File: src/rtl/pwm_ramp_controller.sv
// PWM duty sequencer: debounced buttons and host loads set a target duty,
// and the applied duty slews toward it once per RAMP_DIV PWM periods.
module pwm_ramp_controller #(
    parameter int DUTY_W    = 4,
    parameter int PERIOD    = 10,
    parameter int DUTY_MAX  = 10,
    parameter int DUTY_INIT = 5,
    parameter int RAMP_DIV  = 4,
    parameter int DEB_DIV   = 4
) (
    input  logic              clk,
    input  logic              rst_n,
    input  logic              ena,
    input  logic              inc_btn,
    input  logic              dec_btn,
    input  logic              load_valid,
    input  logic [DUTY_W-1:0] load_duty,
    output logic              pwm_out,
    output logic              period_start,
    output logic [DUTY_W-1:0] duty_now,
    output logic [DUTY_W-1:0] duty_target,
    output logic              busy
);
    localparam int PCNT_W = (PERIOD > 1) ? $clog2(PERIOD) : 1;
    localparam int RCNT_W = (RAMP_DIV > 1) ? $clog2(RAMP_DIV) : 1;
    localparam int DCNT_W = (DEB_DIV > 1) ? $clog2(DEB_DIV) : 1;

    localparam logic [PCNT_W-1:0] PCNT_LAST = PCNT_W'(PERIOD - 1);
    localparam logic [RCNT_W-1:0] RCNT_LAST = RCNT_W'(RAMP_DIV - 1);
    localparam logic [DCNT_W-1:0] DCNT_LAST = DCNT_W'(DEB_DIV - 1);
    localparam logic [DUTY_W-1:0] DMAX      = DUTY_W'(DUTY_MAX);
    localparam logic [DUTY_W-1:0] DINIT     = DUTY_W'(DUTY_INIT);

    typedef enum logic [1:0] {
        ST_OFF  = 2'd0,
        ST_IDLE = 2'd1,
        ST_RAMP = 2'd2
    } state_e;

    state_e            state_q, state_d;
    logic [PCNT_W-1:0] pcnt_q, pcnt_d;
    logic [RCNT_W-1:0] rcnt_q, rcnt_d;
    logic [DUTY_W-1:0] duty_q, duty_d;
    logic [DUTY_W-1:0] tgt_q, tgt_d;
    logic [DCNT_W-1:0] dcnt_q, dcnt_d;
    logic [1:0]        inc_s_q, inc_s_d;
    logic [1:0]        dec_s_q, dec_s_d;
    logic              tick, inc_p, dec_p, step;
    logic [DUTY_W-1:0] duty_step;

    // Bit 0 is the newest sample; a press is a 0->1 seen across two ticks.
    always_comb begin
        tick    = (dcnt_q == DCNT_LAST);
        dcnt_d  = tick ? '0 : dcnt_q + 1'b1;
        inc_s_d = inc_s_q;
        dec_s_d = dec_s_q;
        if (tick) begin
            inc_s_d = {inc_s_q[0], inc_btn};
            dec_s_d = {dec_s_q[0], dec_btn};
        end
        inc_p = tick & inc_s_q[0] & ~inc_s_q[1];
        dec_p = tick & dec_s_q[0] & ~dec_s_q[1];
    end

    always_comb begin
        tgt_d = tgt_q;
        if (load_valid) begin
            tgt_d = (load_duty > DMAX) ? DMAX : load_duty;
        end else if (inc_p & ~dec_p) begin
            tgt_d = (tgt_q >= DMAX) ? DMAX : tgt_q + 1'b1;
        end else if (dec_p & ~inc_p) begin
            tgt_d = (tgt_q == '0) ? '0 : tgt_q - 1'b1;
        end
    end

    always_comb begin
        state_d   = state_q;
        pcnt_d    = pcnt_q;
        rcnt_d    = rcnt_q;
        duty_d    = duty_q;
        step      = (pcnt_q == PCNT_LAST);
        duty_step = (tgt_q > duty_q) ? duty_q + 1'b1 : duty_q - 1'b1;
        if (!ena) begin
            state_d = ST_OFF;
            pcnt_d  = '0;
            rcnt_d  = '0;
            duty_d  = '0;
        end else begin
            pcnt_d = (state_q == ST_OFF || step) ? '0 : pcnt_q + 1'b1;
            case (state_q)
                ST_OFF: begin
                    duty_d  = '0;
                    rcnt_d  = '0;
                    state_d = (tgt_q == '0) ? ST_IDLE : ST_RAMP;
                end
                ST_IDLE: begin
                    if (tgt_q != duty_q) begin
                        state_d = ST_RAMP;
                        rcnt_d  = '0;
                    end
                end
                ST_RAMP: begin
                    if (tgt_q == duty_q) begin
                        state_d = ST_IDLE;
                    end else if (step) begin
                        if (rcnt_q == RCNT_LAST) begin
                            rcnt_d = '0;
                            duty_d = duty_step;
                            if (duty_step == tgt_q) state_d = ST_IDLE;
                        end else begin
                            rcnt_d = rcnt_q + 1'b1;
                        end
                    end
                end
                default: state_d = ST_OFF;
            endcase
        end
    end

    always_ff @(posedge clk) begin
        if (!rst_n) begin
            state_q <= ST_OFF;
            pcnt_q  <= '0;
            rcnt_q  <= '0;
            duty_q  <= '0;
            tgt_q   <= DINIT;
            dcnt_q  <= '0;
            inc_s_q <= '0;
            dec_s_q <= '0;
        end else begin
            state_q <= state_d;
            pcnt_q  <= pcnt_d;
            rcnt_q  <= rcnt_d;
            duty_q  <= duty_d;
            tgt_q   <= tgt_d;
            dcnt_q  <= dcnt_d;
            inc_s_q <= inc_s_d;
            dec_s_q <= dec_s_d;
        end
    end

    assign pwm_out      = (state_q != ST_OFF) && (32'(pcnt_q) < 32'(duty_q));
    assign period_start = (pcnt_q == '0);
    assign duty_now     = duty_q;
    assign duty_target  = tgt_q;
    assign busy         = (state_q == ST_RAMP);

endmodule

File: config.mk
export PLATFORM = ihp-sg13g2
export DESIGN_NAME = pwm_ramp_controller
export DESIGN_NICKNAME = d
export VERILOG_FILES = /design/src/rtl/pwm_ramp_controller.sv
export SDC_FILE = /design/constraint.sdc
export NUM_CORES = 1
export LEC_CHECK = 0
export BUFFER_PORTS_ARGS = -buffer_cell sg13g2_buf_2
export CORE_MARGIN = 24
export CORE_UTILIZATION = 40
export CTS_CLUSTER_SIZE = 8
export DETAILED_ROUTE_END_ITERATION = 12
export MAX_ROUTING_LAYER = Metal4
export SYNTH_ARGS = -nofsm -noshare
export SYNTH_HDL_FRONTEND = slang
export SYNTH_SLANG_ARGS = --single-unit
File: constraint.sdc
create_clock -name clk -period 1.4 [get_ports clk]
set_input_delay 0.21 -clock clk [delete_from_list [all_inputs] [get_ports clk]]
set_output_delay 0.21 -clock clk [all_outputs]
set_load 0.03 [all_outputs]
File: ihp-sg13g2_excerpts/config.mk
# Some lines of ihp-sg13g2/config.mk
# The design's config.mk overrides what is set with ?=.
export DONT_USE_CELLS += \
sg13g2_lgcp_1 \
sg13g2_sighold \
sg13g2_slgcp_1 \
sg13g2_dfrbp_2
export MIN_ROUTING_LAYER    ?= Metal2
export MAX_ROUTING_LAYER    ?= Metal5
File: ihp-sg13g2_excerpts/tech.lef
# Some lines of ihp-sg13g2/lef/sg13g2_tech.lef
LAYER Metal2
  TYPE ROUTING ;
  DIRECTION VERTICAL ;
  PITCH 0.48 ;
  WIDTH 0.20 ;
END Metal2
LAYER Metal3
  TYPE ROUTING ;
  DIRECTION HORIZONTAL ;
  PITCH 0.42 ;
  WIDTH 0.20 ;
END Metal3
LAYER Metal4
  TYPE ROUTING ;
  DIRECTION VERTICAL ;
  PITCH 0.48 ;
  WIDTH 0.20 ;
END Metal4
LAYER Metal5
  TYPE ROUTING ;
  DIRECTION HORIZONTAL ;
  PITCH 0.42 ;
  WIDTH 0.20 ;
END Metal5
# Some lines of ihp-sg13g2/lef/sg13g2_stdcell.lef
SITE CoreSite
  CLASS CORE ;
  SIZE 0.48 BY 3.78 ;
END CoreSite
File: ihp-sg13g2_excerpts/setRC.tcl
# Some lines of ihp-sg13g2/setRC.tcl
# kohm/um and pF/um, for estimates until the routed wires are extracted.
set_layer_rc -layer Metal2 -resistance 2.53519E-03 -capacitance 1.69121E-04
set_layer_rc -layer Metal3 -resistance 1.54329E-03 -capacitance 1.82832E-04
set_layer_rc -layer Metal4 -resistance 6.31424E-04 -capacitance 1.66454E-04
set_layer_rc -layer Metal5 -resistance 6.84051E-04 -capacitance 8.57431E-05
set_wire_rc -signal -resistance 2.07259E-03 -capacitance 1.73072E-04
set_wire_rc -clock -resistance 2.48603E-03 -capacitance 1.44812E-04
File: ihp-sg13g2_excerpts/cells.lib
/* An excerpt, not the whole library; the values are those that the flow read. It holds, for a
   selection of cell families, the type with the most instances after synthesis of the first run.
   Some cells of the worst setup path after layout of the first run are included. Delay tables are
   given for some arcs of that path, cut to the rows and columns near its slews and loads. Of an
   arc's conditions, only those that set its delay on the path are kept. Everything else is left
   out. */
/* ihp-sg13g2/lib/sg13g2_stdcell_typ_1p20V_25C.lib */
library (sg13g2_stdcell_typ_1p20V_25C) {
  delay_model : table_lookup;
  capacitive_load_unit (1,pf);
  leakage_power_unit : "1pW";
  time_unit : "1ns";
  voltage_unit : "1V";
  nom_temperature : 25;
  nom_voltage : 1.2;
  operating_conditions (sg13g2_stdcell_typ_1p20V_25C) {
    process : 1;
    temperature : 25;
    voltage : 1.2;
  }
  lu_table_template (TIMING_DELAY_7x7ds1) {
    variable_1 : input_net_transition;
    variable_2 : total_output_net_capacitance;
  }
  cell (sg13g2_a22oi_1) {
    area : 10.8486;
    pin (Y) {
      direction : "output";
      function : "!((A1*A2)+(B1*B2))";
      max_capacitance : 0.3;
      timing () {
        related_pin : "B2";
        timing_sense : negative_unate;
        timing_type : combinational;
        when : "(A1 * !A2)";
        cell_fall (TIMING_DELAY_7x7ds1) {
          index_1 ("0.0186, 0.0966");
          index_2 ("0.001, 0.0234");
          values ( \
            "0.0346027, 0.128508", \
            "0.0598503, 0.170419" \
          );
        }
      }
    }
    pin (A1) {
      direction : "input";
      capacitance : 0.00310361;
    }
    pin (A2) {
      direction : "input";
      capacitance : 0.00309569;
    }
    pin (B1) {
      direction : "input";
      capacitance : 0.00303787;
    }
    pin (B2) {
      direction : "input";
      capacitance : 0.00301539;
    }
  }
  cell (sg13g2_dfrbpq_1) {
    area : 48.9888;
    cell_leakage_power : 510.516;
    pin (Q) {
      direction : "output";
      function : "IQ";
      max_capacitance : 0.3;
    }
    pin (CLK) {
      direction : "input";
      capacitance : 0.00276968;
    }
    pin (D) {
      direction : "input";
      capacitance : 0.00141962;
    }
    pin (RESET_B) {
      direction : "input";
      capacitance : 0.00508666;
    }
    ff (IQ,IQN) {
      clear : "RESET_B'";
      clocked_on : "CLK";
      next_state : "D";
    }
  }
  cell (sg13g2_dfrbpq_2) {
    area : 50.8032;
    pin (Q) {
      direction : "output";
      function : "IQ";
      max_capacitance : 0.6;
      timing () {
        related_pin : "CLK";
        timing_sense : non_unate;
        timing_type : rising_edge;
        cell_rise (TIMING_DELAY_7x7ds1) {
          index_1 ("0.0186, 0.0966, 0.174");
          index_2 ("0.001, 0.0468");
          values ( \
            "0.167479, 0.239245", \
            "0.205028, 0.276785", \
            "0.230715, 0.302456" \
          );
        }
      }
    }
    pin (CLK) {
      direction : "input";
      capacitance : 0.00277906;
    }
    pin (D) {
      direction : "input";
      capacitance : 0.00142328;
    }
    pin (RESET_B) {
      direction : "input";
      capacitance : 0.00513072;
    }
    ff (IQ,IQN) {
      clear : "RESET_B'";
      clocked_on : "CLK";
      next_state : "D";
    }
  }
  cell (sg13g2_nand2_1) {
    area : 7.2576;
    cell_leakage_power : 81.2456;
    pin (Y) {
      direction : "output";
      function : "!(A*B)";
      max_capacitance : 0.3;
      timing () {
        related_pin : "B";
        timing_sense : negative_unate;
        timing_type : combinational;
        cell_fall (TIMING_DELAY_7x7ds1) {
          index_1 ("0.0186, 0.0966");
          index_2 ("0.001, 0.0234");
          values ( \
            "0.0350609, 0.128175", \
            "0.0596944, 0.16506" \
          );
        }
      }
    }
    pin (A) {
      direction : "input";
      capacitance : 0.00288593;
    }
    pin (B) {
      direction : "input";
      capacitance : 0.00297812;
    }
  }
  cell (sg13g2_nor2_1) {
    area : 7.2576;
    cell_leakage_power : 82.9235;
    pin (Y) {
      direction : "output";
      function : "!(A+B)";
      max_capacitance : 0.3;
    }
    pin (A) {
      direction : "input";
      capacitance : 0.00304068;
    }
    pin (B) {
      direction : "input";
      capacitance : 0.00291906;
    }
  }
  cell (sg13g2_o21ai_1) {
    area : 9.072;
    cell_leakage_power : 126.64;
    pin (Y) {
      direction : "output";
      function : "!((A1+A2)*B1)";
      max_capacitance : 0.3;
      timing () {
        related_pin : "B1";
        timing_sense : negative_unate;
        timing_type : combinational;
        when : "(!A1 * A2)";
        cell_rise (TIMING_DELAY_7x7ds1) {
          index_1 ("0.0186, 0.0966, 0.174");
          index_2 ("0.001, 0.0234, 0.039");
          values ( \
            "0.0262113, 0.103863, 0.156151", \
            "0.049992, 0.147256, 0.200681", \
            "0.0625123, 0.18345, 0.241251" \
          );
        }
      }
    }
    pin (A1) {
      direction : "input";
      capacitance : 0.00337155;
    }
    pin (A2) {
      direction : "input";
      capacitance : 0.0033406;
    }
    pin (B1) {
      direction : "input";
      capacitance : 0.00320963;
    }
  }
}
* Yosys cells after proc, flatten, opt, wreduce, memory -nomap -nowiden
Index checks and enable logic that the tools add are counted.
** Word-level totals
- Output and inout bits :: 11
- Input port bits :: 10
- Flip-flop bits (word level) :: 22
** Operators by class
- $add $sub $neg :: 7
- Eq/ne operators :: 15
- Reductions and logical operators :: 15
- Multiplexer cells :: 23
- Bitwise gates (word level) :: 12
- Magnitude comparators :: 4
** Operator list (number)
- $mux 4 :: 10
- $mux 2 :: 10
- $add 4x1->4 const B :: 3
- $pmux 2 s3 :: 2
- $reduce_and 4->1 :: 3
- $ne 3x1->1 const B :: 3
- $eq 4x4->1 :: 2
- $logic_not 4->1 :: 2
- $pmux 4 s2 :: 1
- $sub 4x1->4 const B :: 2
- $and 1x1->1 :: 6
- $eq 2x2->1 const B :: 3
- $not 1->1 :: 6
- $reduce_bool 3->1 :: 2
- $add 2x1->2 const B :: 2
- $eq 4x4->1 const B :: 1
- $ge 4x4->1 const B :: 1
- $gt 4x4->1 :: 1
- $gt 4x4->1 const B :: 1
- $lt 4x4->1 :: 1
- $ne 2x1->1 const B :: 2
- $ne 2x2->1 const B :: 2
- $ne 4x4->1 :: 1
- $reduce_bool 2->1 :: 2
- 7 further kinds :: 7

* Depth between registers and ports, before layout
Gate-level depths: netlist of the first run.
- Depth after elaboration :: 8
- Gate-level depth with buffers :: 7
- Depth with buffers taken out :: 7

* Least setup slack after synthesis of the first run
Ideal clock, no wire load.
- Path type :: register -> output
- From :: register duty_q[0], in the netlist duty_now[0]
- To :: output port pwm_out
- Stages on the path, launching flop included :: 8
- Path buffers :: 1
- Path slack :: 0.116 ns
- Data required time :: 1.190 ns
- Arrival :: 1.074 ns
- Cell sequence :: dfrbpq_1 buf_2 inv_1 o21ai_1 a22oi_1 a21oi_1 nand2_1 a21oi_1
** On the way
- Longest elaborated chain between the ends :: 2
** Ends and longest elaborated chain
- start: declaration :: RTL line 43 : logic [DUTY_W-1:0] duty_q, duty_d;
- start signal: assignment :: RTL line 134 : duty_q <= duty_d;
- $lt 4x4->1 :: RTL line 142 : assign pwm_out = (state_q != ST_OFF) && (32'(pcnt_q) < 32'(duty_q));
- $logic_and 1x1->1 :: RTL line 142
- end: declaration :: RTL line 18 : output logic pwm_out,
No other way between the ends.

* Worst setup path in the final report of the first run
- From :: register duty_q[1], in the netlist duty_now[1]
- To :: output port pwm_out
Same word-level chain as after synthesis.

* Cells and area after synthesis of the first run, for the excerpt's cell types
** Cells by type
- dfrbpq_1 :: number 22, total area 1077.8 sq um
- nor2_1 :: number 22, total area 159.7 sq um
- o21ai_1 :: number 20, total area 181.4 sq um
- nand2_1 :: number 20, total area 145.2 sq um
- a22oi_1 :: number 6, total area 65.1 sq um
- other types (24) :: number 139, total area 1455.1 sq um
- all cells :: number 229, total area 3084.3 sq um

* Worst setup path after layout of the first run, arc by arc
With extracted wires. A load is pins plus wire; the timer also models wire resistance, so a delay can differ from the table's value at that load.
** Launch
- Path type :: register -> output
- Launch clock arrival :: 0.1976 ns
** Arcs
- dfrbpq_2 :: pins CLK to Q, transitions rise to rise, wire delay to the input 0.0000 ns, slew at the input 0.0543 ns, output load 0.0338 pF, arc delay 0.2356 ns, output arrival 0.4332 ns
- buf_4 :: pins A to X, transitions rise to rise, wire delay to the input 0.0004 ns, slew at the input 0.0792 ns, output load 0.0282 pF, arc delay 0.1257 ns, output arrival 0.5593 ns
- nand2b_1 :: pins B to Y, transitions rise to fall, wire delay to the input 0.0002 ns, slew at the input 0.0453 ns, output load 0.0043 pF, arc delay 0.0604 ns, output arrival 0.6199 ns
- o21ai_1 :: pins B1 to Y, transitions fall to rise, wire delay to the input 0.0000 ns, slew at the input 0.0409 ns, output load 0.0043 pF, arc delay 0.0452 ns, output arrival 0.6651 ns
- a22oi_1 :: pins B2 to Y, transitions rise to fall, wire delay to the input 0.0000 ns, slew at the input 0.0874 ns, output load 0.0062 pF, arc delay 0.0822 ns, output arrival 0.7474 ns
- a21oi_2 :: pins B1 to Y, transitions fall to rise, wire delay to the input 0.0000 ns, slew at the input 0.0709 ns, output load 0.0086 pF, arc delay 0.0812 ns, output arrival 0.8286 ns
- nand2_1 :: pins B to Y, transitions rise to fall, wire delay to the input 0.0001 ns, slew at the input 0.0673 ns, output load 0.0042 pF, arc delay 0.0648 ns, output arrival 0.8934 ns
- a21oi_1 :: pins A2 to Y, transitions fall to rise, wire delay to the input 0.0000 ns, slew at the input 0.0518 ns, output load 0.0032 pF, arc delay 0.0800 ns, output arrival 0.9735 ns
- buf_2 :: pins A to X, transitions rise to rise, wire delay to the input 0.0000 ns, slew at the input 0.0629 ns, output load 0.0325 pF, arc delay 0.1256 ns, output arrival 1.0991 ns
** At the end point
- Arrival :: 1.0996 ns
- Data required time :: 1.1900 ns
- Path slack :: 0.0904 ns

==> results of run 1 <==
how the worst min path moves through the flow:
| stage | start | end | cells after the start |
|---|---|---|---|
| after global placement | dcnt_q[0] | dcnt_q[0] | 1 |
| after global routing | rst_n | dcnt_q[0] | 2 |
| final | rst_n | dcnt_q[1] | 2 |
| after floorplan | dcnt_q[0] | dcnt_q[0] | 1 |
| after CTS | rst_n | dcnt_q[0] | 2 |
| after detailed placement | dcnt_q[0] | dcnt_q[0] | 1 |
power groups by stage:
stage | registers, mW | logic, mW | clock network [mW]
global route | 0.887 | 0.217 | 0.314
CTS | 0.884 | 0.190 | 0.289
global placement | 0.895 | 0.189 | 0
detailed placement | 0.895 | 0.189 | 0
finish | 0.884 | 0.194 | 0.281
floorplan | 0.899 | 0.135 | 0
final cells by class:
class	count	area, um^2
clock buffer	5	72.6
clock inverter	2	10.9
fill	456	3710
inverter	11	61.7
multi-input combinational	184	1840
sequential	22	1080
tie	22	160
timing repair buffer	39	330
placed cells by master (no fill, tap or decap):
cell type / instances
a21o_1: 5
a21oi_1: 14
a21oi_2: 3
a221oi_1: 7
a22oi_1: 6
and2_1: 16
and3_1: 2
and4_1: 1
buf_1: 16
buf_2: 22
buf_4: 6
dfrbpq_1: 20
dfrbpq_2: 2
inv_1: 12
inv_2: 1
mux2_1: 5
nand2_1: 20
nand2b_1: 15
nand3_1: 10
nand3b_1: 3
nand4_1: 5
nor2_1: 22
nor2b_1: 10
nor3_1: 3
nor4_1: 3
nor4_2: 1
o21ai_1: 20
or3_1: 2
or4_1: 2
tiehi: 22
xnor2_1: 8
xor2_1: 1
registers in the layout, indices dropped and copies added, names as in the netlist:
name,flops
dcnt_q,2
dec_s_q,2
duty_now,4
duty_target,4
inc_s_q,2
pcnt_q,4
rcnt_q,2
state_q,2
per-layer routing:
layer,vias to the layer above,share of wire [%],wire (um)
Metal5,-,0,0
Metal4,0,1.3,73
Metal3,16,47,2630
Metal2,734,52,2910
Metal1,909,-,-
metrics by stage:
step	power (mW)	cell area (um^2)	hold WS, ps	setup slack [ps]	utilization, %
floorplan	1.03	3240	260	116	-
global placement	1.08	3430	284	131	47.2
detailed placement	1.08	3430	283	116	47.2
CTS	1.36	3510	192	0.909	48.4
global route	1.42	3560	192	0.0354	49.0
finish	1.36	3560	195	90.4	49.0
synth_stat cells:
cell / count / area share, %
a21oi_1: 15 / 4.4
nand3b_1: 3 / 1.2
buf_2: 2 / 0.59
nand3_1: 10 / 2.9
o21ai_1: 20 / 5.9
xnor2_1: 8 / 3.8
tiehi: 1 / 0.24
buf_8: 2 / 1.5
a22oi_1: 6 / 2.1
and3_1: 2 / 0.82
a21o_1: 5 / 2.1
nor2b_1: 10 / 2.9
or4_1: 2 / 0.94
dfrbpq_1: 22 / 35
nand2_1: 20 / 4.7
nor3_1: 3 / 0.88
and4_1: 1 / 0.47
nor2_1: 22 / 5.2
nand2b_1: 15 / 4.4
nor4_1: 4 / 1.4
a221oi_1: 7 / 3.3
inv_1: 11 / 1.9
xor2_1: 1 / 0.47
or3_1: 2 / 0.82
a21oi_2: 2 / 0.94
nand4_1: 5 / 1.8
buf_1: 7 / 1.6
and2_1: 16 / 4.7
mux2_1: 5 / 2.9
timing repair:
action / in CTS / in global routing
setup buffers: 0 / 2
pin swaps: 0 / 1
gates cloned: 0 / 0
setup endpoints to repair: 1 / 6
resized for setup: 2 / 6
cell families after synthesis:
logic type / Yosys count
compound gates: 55
mux: 5
xor+xnor: 9
buf+inv: 22
flops: 22
simple gates: 115
other cells: 1
worst max-delay path, cell delays in order, from the launching register on:
cell      delay, ps
dfrbpq_2        240
buf_4           130
nand2b_1         60
o21ai_1          50
a22oi_1          80
a21oi_2          80
nand2_1          60
a21oi_1          80
buf_2           130
==> results.toml, run 1 <==
[outcome]
outcome = "complete, no violations"

[sta]
rsz0062_at_grt = "false"
fin_crit_sh_pct = 93.5
period_needed_ps = 1310
final-max-slew-violation-count = 0
max_clock_freq_mhz = 764
finalHoldViolCount = 0
clock-skew-final_ps = 13.5
worst_slew_pin_slew_ps = 235
drv_fanout = 0
setup_viol = 0
tns_ps = 0
relSlewSlack_pct = 90.6

[floorplan]
start_util_pct = 42.5
rows = 22
die_h_um = 136
coreArea_um2 = 7260
io_pins = 21
taps = 0
die-area_um2 = 18400
fp.dieW_um = 136

[place]
dpl.hpwl_um = 4530
dp_cells = 276
place.gp.congestion = 0.565
port_buffers = 20

[clocking]
cts.path.max_buffers = 2
htreeDepth = 2
clockRootBuffer = "buf_4"
cts_sinks = 22
cts_tree = "done"
clk_pin_slew_worst_paths_ps = 50
cts_buffers = 5
holdBufCountCts = 0
clock_latency_ps = 200

[global_route]
busiest_layer = "Metal2"
grt_max_degree = 9
grt_util_metal4_pct = 0
grt_use_total_pct = 6.03
grt_pass1_vias = 1688
antenna_found_initial = 0
metal2_usage_pct = 10.4
overflow = 0
grt_pass1_wl_um = 9240
metal3_usage_pct = 7.30

[logic_synthesis]
yosys.area_share.simple_pct = 33.2
synth_compound_area_share_pct = 18.7
synthXorXnorAreaFrac_pct = 4.24
synth_mux_area_share_pct = 2.94
synth_seq_cells = 22
yosysSeqAreaShare_pct = 34.9
yosys_warnings = 1
synth_area_per_cell_um2 = 13.5
syn_area_um2 = 3080
syn_inst = 229
synth_comb_area_leader = "simple AND/OR/NAND/NOR gates"
synth.distinct_cells = 29

[cells_and_area]
layout-drive-gt1-share_pct = 12.3
diodes = 0
final_nets = 295
instances_no_fill = 285
syn_to_final_growth_pct = 15.3

[job]
drv_cap = 0

[power]
p_switching_mw = 0.274
peakVddDrop_uv = 4710
power_frac_comb_pct = 14.2
power_frac_clock_pct = 20.7
powerDensity_nw_per_um2 = 382
p_leak_nw = 241
power_frac_seq_pct = 65.1
p_int_mw = 1.08
swShare_pct = 20.2

[critical_path]
r2r_start = "duty_target[3]"
worstSetupStartpoint = "duty_now[1]"
path_max_fanout = 7
r2r-end = "state_q[1]"
cp-start-kind = "register"
critPathCapture = "pwm_out"
reg2reg_depth = 7
rrSetupSlack_ps = 120
crit_arrival_ps = 1100
crit_type = "register to primary output"
crit_path_end_kind = "primary output"
cp_data_required_time_ps = 1190

[route]
vias = 1659
vias_per_cell = 5.82
wire_per_inst_um = 19.7
first_pass_iters = 4
drt-total-wl_um = 5610
ant_nets = 0
drtIter0Drc = 52
remaining_drc_errors = 0

[worst_hold_path]
hold_path_class = "primary input to register"
Note: power is estimated with default switching activity, not from simulation.
==> run 2, diff against run 1 <==
- CELL_PAD_IN_SITES_DETAIL_PLACEMENT: not set -> 2
- CELL_PAD_IN_SITES_GLOBAL_PLACEMENT: not set -> 2
- CORE_UTILIZATION: 40 -> 37
- CTS_BUF_LIST: not set -> sg13g2_buf_16
- PLACE_DENSITY_LB_ADDON: not set -> 0.1
==> results.toml, run 2 (synthesized netlist as in run 1, its figures left out) <==
[sta]
max_clock_freq_mhz = 780
worst_slew_pin_slew_ps = 283
final-max-slew-violation-count = 0
period_needed_ps = 1280
relSlewSlack_pct = 88.7
setup_ws_ps = 117
setup_viol = 0
finalHoldViolCount = 0
tns_ps = 0
drv_fanout = 0
clock-skew-final_ps = 1.28
fin_crit_sh_pct = 91.6
hold_ws_ps = 245
rsz0062_at_grt = "false"

[floorplan]
taps = 0
die_h_um = 139
rows = 23
fp.dieW_um = 139
coreArea_um2 = 7930
start_util_pct = 38.9
io_pins = 21
die-area_um2 = 19400

[clocking]
cts_tree = "done"
clock_latency_ps = 140
cts.path.max_buffers = 2
holdBufCountCts = 0
cts_sinks = 22
clk_pin_slew_worst_paths_ps = 20
cts_buffers = 5
htreeDepth = 2
clockRootBuffer = "buf_16"

[place]
place.gp.congestion = 0.595
pre_cts_ws_ps = 69.3
dp_cells = 285
port_buffers = 20
dpl.hpwl_um = 5880

[route]
vias = 1756
vias_per_cell = 5.91
drt-total-wl_um = 7440
first_pass_iters = 4
ant_nets = 0
wire_per_inst_um = 25.0
drtIter0Drc = 98
remaining_drc_errors = 0

[global_route]
grt_pass1_vias = 1929
grt_use_total_pct = 7.53
antenna_found_initial = 0
grt_max_degree = 9
grt_pass1_wl_um = 12100
overflow = 0

[critical_path]
crit_type = "register to primary output"
cp_data_required_time_ps = 1190
crit_arrival_ps = 1070
path_max_fanout = 8
crit_path_end_kind = "primary output"
cp-start-kind = "register"

[cells_and_area]
instances_no_fill = 297
diodes = 0
mostFrequentLayoutCell = "buf_1"
syn_to_final_growth_pct = 23.0
final_cell_mix = "buf_1, nor2_1, tiehi, buf_2, dfrbpq_1"
fillCellCount = 547
layout-drive-gt1-share_pct = 11.4
final_nets = 307

[outcome]
outcome = "complete, no violations"

[power]
powerDensity_nw_per_um2 = 487
p_leak_nw = 266
peakVddDrop_uv = 4420

[job]
drv_cap = 0

[worst_hold_path]
hold_path_class = "primary input to register"
## run 2: cell type report
cell class	instances	area [um^2]	share of cell area, %
Clock buffer	5	227	5.98
Clock inverter	2	10.9	0.287
Inverter	11	59.9	1.58
Multi-Input combinational cell	184	1840	48.5
Sequential cell	22	1080	28.5
Tie cell	22	160	4.21
Timing Repair Buffer	51	417	11.0
## run 2: per-stage QoR
step | area, um^2 | power, mW | utilization (%)
after floorplan | 3240 | 1.03 | -
after global placement | 3490 | 1.09 | 44.1
after detailed placement | 3490 | 1.10 | 44.1
after CTS | 3730 | 1.85 | 47.0
after global routing | 3790 | 1.92 | 47.8
final | 3790 | 1.85 | 47.8
## run 2: critical path, cell delays in order (launching register included)
cell and delay (ps):
dfrbpq_2 220, buf_4 130, inv_1 70, nand2_1 50, a22oi_1 60, a21oi_1 120, nand2_1 70, a21oi_1 90
buf_2 130
## run 2: what timing repair did
item                                    CTS  global route
resized for setup                         0             6
endpoints found under the setup margin    0             4
setup buffers                             0             5
## run 2: final timing paths
path / to / from / cells past startpoint / slack [ps]
min: inc_s_q[1] / rst_n / 2 / 250
min reg2reg: dcnt_q[0] / dcnt_q[0] / 1 / 290
max: pwm_out / duty_now[1] / 8 / 120
max reg2reg: state_q[1] / duty_target[2] / 6 / 130
## run 2: power by group
part           internal (mW)  total (mW)  switching [mW]
sequential             0.873       0.891          0.0180
clock                  0.524       0.745           0.220
combinational         0.0865       0.211           0.124
## run 2: layer usage
layer | routed length [um] | vias to the layer above | global-route usage, % | part of all wire [%]
Metal1 | - | 930 | - | -
Metal4 | 75 | 0 | 0 | 1.0
Metal5 | 0 | - | - | 0
Metal3 | 3240 | 9 | 8.32 | 43
Metal2 | 4130 | 817 | 14.0 | 55
==> run 3, diff against run 2 <==
- CTS_BUF_LIST: sg13g2_buf_16 -> not set
- SLEW_MARGIN: not set -> 20
- clock period: 1.4 -> 1.2 ns (I/O delays scaled with it)
==> results.toml, run 3 (synthesized netlist as in run 1, its figures left out) <==
[global_route]
antenna_found_initial = 0
overflow = 0
grt_max_degree = 9
grt_pass1_wl_um = 12900
grt_use_total_pct = 8.03
grt_pass1_vias = 2054

[clocking]
cts_buffers = 5
clockRootBuffer = "buf_4"
clock_latency_ps = 200
cts_tree = "done"
cts_sinks = 22
clk_pin_slew_worst_paths_ps = 50
cts.path.max_buffers = 2
holdBufCountCts = 0
htreeDepth = 2

[critical_path]
cp_cell_sequence = "xnor2_1 > nand4_1 > a21oi_2 > buf_2 > o21ai_1 > a21oi_1"
reg2reg_depth = 6
critPathBufInv = 1
crit_path_end_kind = "register"
crit_type = "register to register"
r2r-end = "duty_now[2]"
r2r_start = "duty_target[0]"
cp_data_required_time_ps = 1270
rrSetupSlack_ps = -190
critical-path-top-delay-family = "compound AO/OA/AOI/OAI gates"
critPathSlowestCell = "dfrbpq_1"
critPathMaxStageDelay_ps = 260
cp.depth = 6
path_max_fanout = 6
cp-start-kind = "register"
crit_arrival_ps = 1460

[floorplan]
io_pins = 21
coreArea_um2 = 7930
rows = 23
die-area_um2 = 19400
start_util_pct = 38.9
fp.dieW_um = 139
taps = 0
die_h_um = 139

[route]
wire_per_inst_um = 28.3
first_pass_iters = 4
vias_per_cell = 5.87
drtIter0Drc = 115
vias = 2036
remaining_drc_errors = 0
drt-total-wl_um = 9840
ant_nets = 0

[worst_hold_path]
hold_path_class = "primary input to register"
whs_endpoint = "dcnt_q[1]"
hold_start = "rst_n"
holdPathStages = 2

[cells_and_area]
syn_to_final_growth_pct = 36.1
instances_no_fill = 347
final_cell_mix = "buf_1, buf_2, tiehi"
layout-drive-gt1-share_pct = 21.3
final_nets = 357
mostFrequentLayoutCell = "buf_1"
utilization_pct = 53.0
fillCellCount = 550
design_area_um2 = 4200
diodes = 0

[outcome]
outcome = "complete, but fails checks"
violations = "negative setup slack"

[place]
place.gp.congestion = 0.597
pre_cts_ws_ps = -20.1
dp_cells = 307
place_area_um2 = 3680
port_buffers = 20
dpl.hpwl_um = 6140

[sta]
period_needed_ps = 1390
tns_ps = -1040
max_clock_freq_mhz = 720
clock-skew-final_ps = 7.17
relSlewSlack_pct = 88.6
fin_crit_sh_pct = 116
setup_viol = 9
hold_ws_ps = 153
rsz0062_at_grt = "true"
setup_ws_ps = -188
finalHoldViolCount = 0
drv_fanout = 0
worst_slew_pin_slew_ps = 286
final-max-slew-violation-count = 0

[power]
peakVddDrop_uv = 5990
powerDensity_nw_per_um2 = 406
p_leak_nw = 244
power_mw = 1.70

[job]
drv_cap = 0
==> run 3: worst max-delay path by stage <==
| stage | startpoint | end |
|---|---|---|
| 2_1_floorplan | duty_target[1] | duty_now[3] |
| 3_3_place_gp | pcnt_q[2] | duty_now[2] |
| 3_5_place_dp | duty_now[1] | state_q[1] |
| 4_1_cts | pcnt_q[1] | pwm_out |
| 5_1_grt | duty_target[0] | duty_now[2] |
| 6_report | duty_target[0] | duty_now[2] |
==> run 3: routing by layer <==
| layer | vias to the layer above | wire length [um] | track usage, % |
|---|---|---|---|
| Metal5 | - | 0 | - |
| Metal4 | 0 | 359 | 0.118 |
| Metal3 | 57 | 3850 | 8.71 |
| Metal2 | 951 | 5630 | 15.1 |
| Metal1 | 1028 | - | - |
==> run 3: final cells by class <==
class	instances	area [um^2]	area share, %
clock buffer	5	72.6	1.73
clock inverter	2	10.9	0.259
inverter	11	72.6	1.73
multi-input combinational	184	1910	45.5
sequential	22	1090	26.0
tie	22	160	3.80
timing repair buffer	101	882	21.0
==> run 3: power by group <==
part	switching (mW)	internal, mW
logic	0.183	0.128
registers	0.0169	1.01
clock network	0.203	0.160
total	0.403	1.30
==> run 3: timing repair <==
| item | CTS | global route |
|---|---|---|
| setup buffers | 2 | 31 |
| gates resized for setup | 21 | 27 |
| pin swaps | 5 | 24 |
| setup endpoints to repair | 4 | 13 |
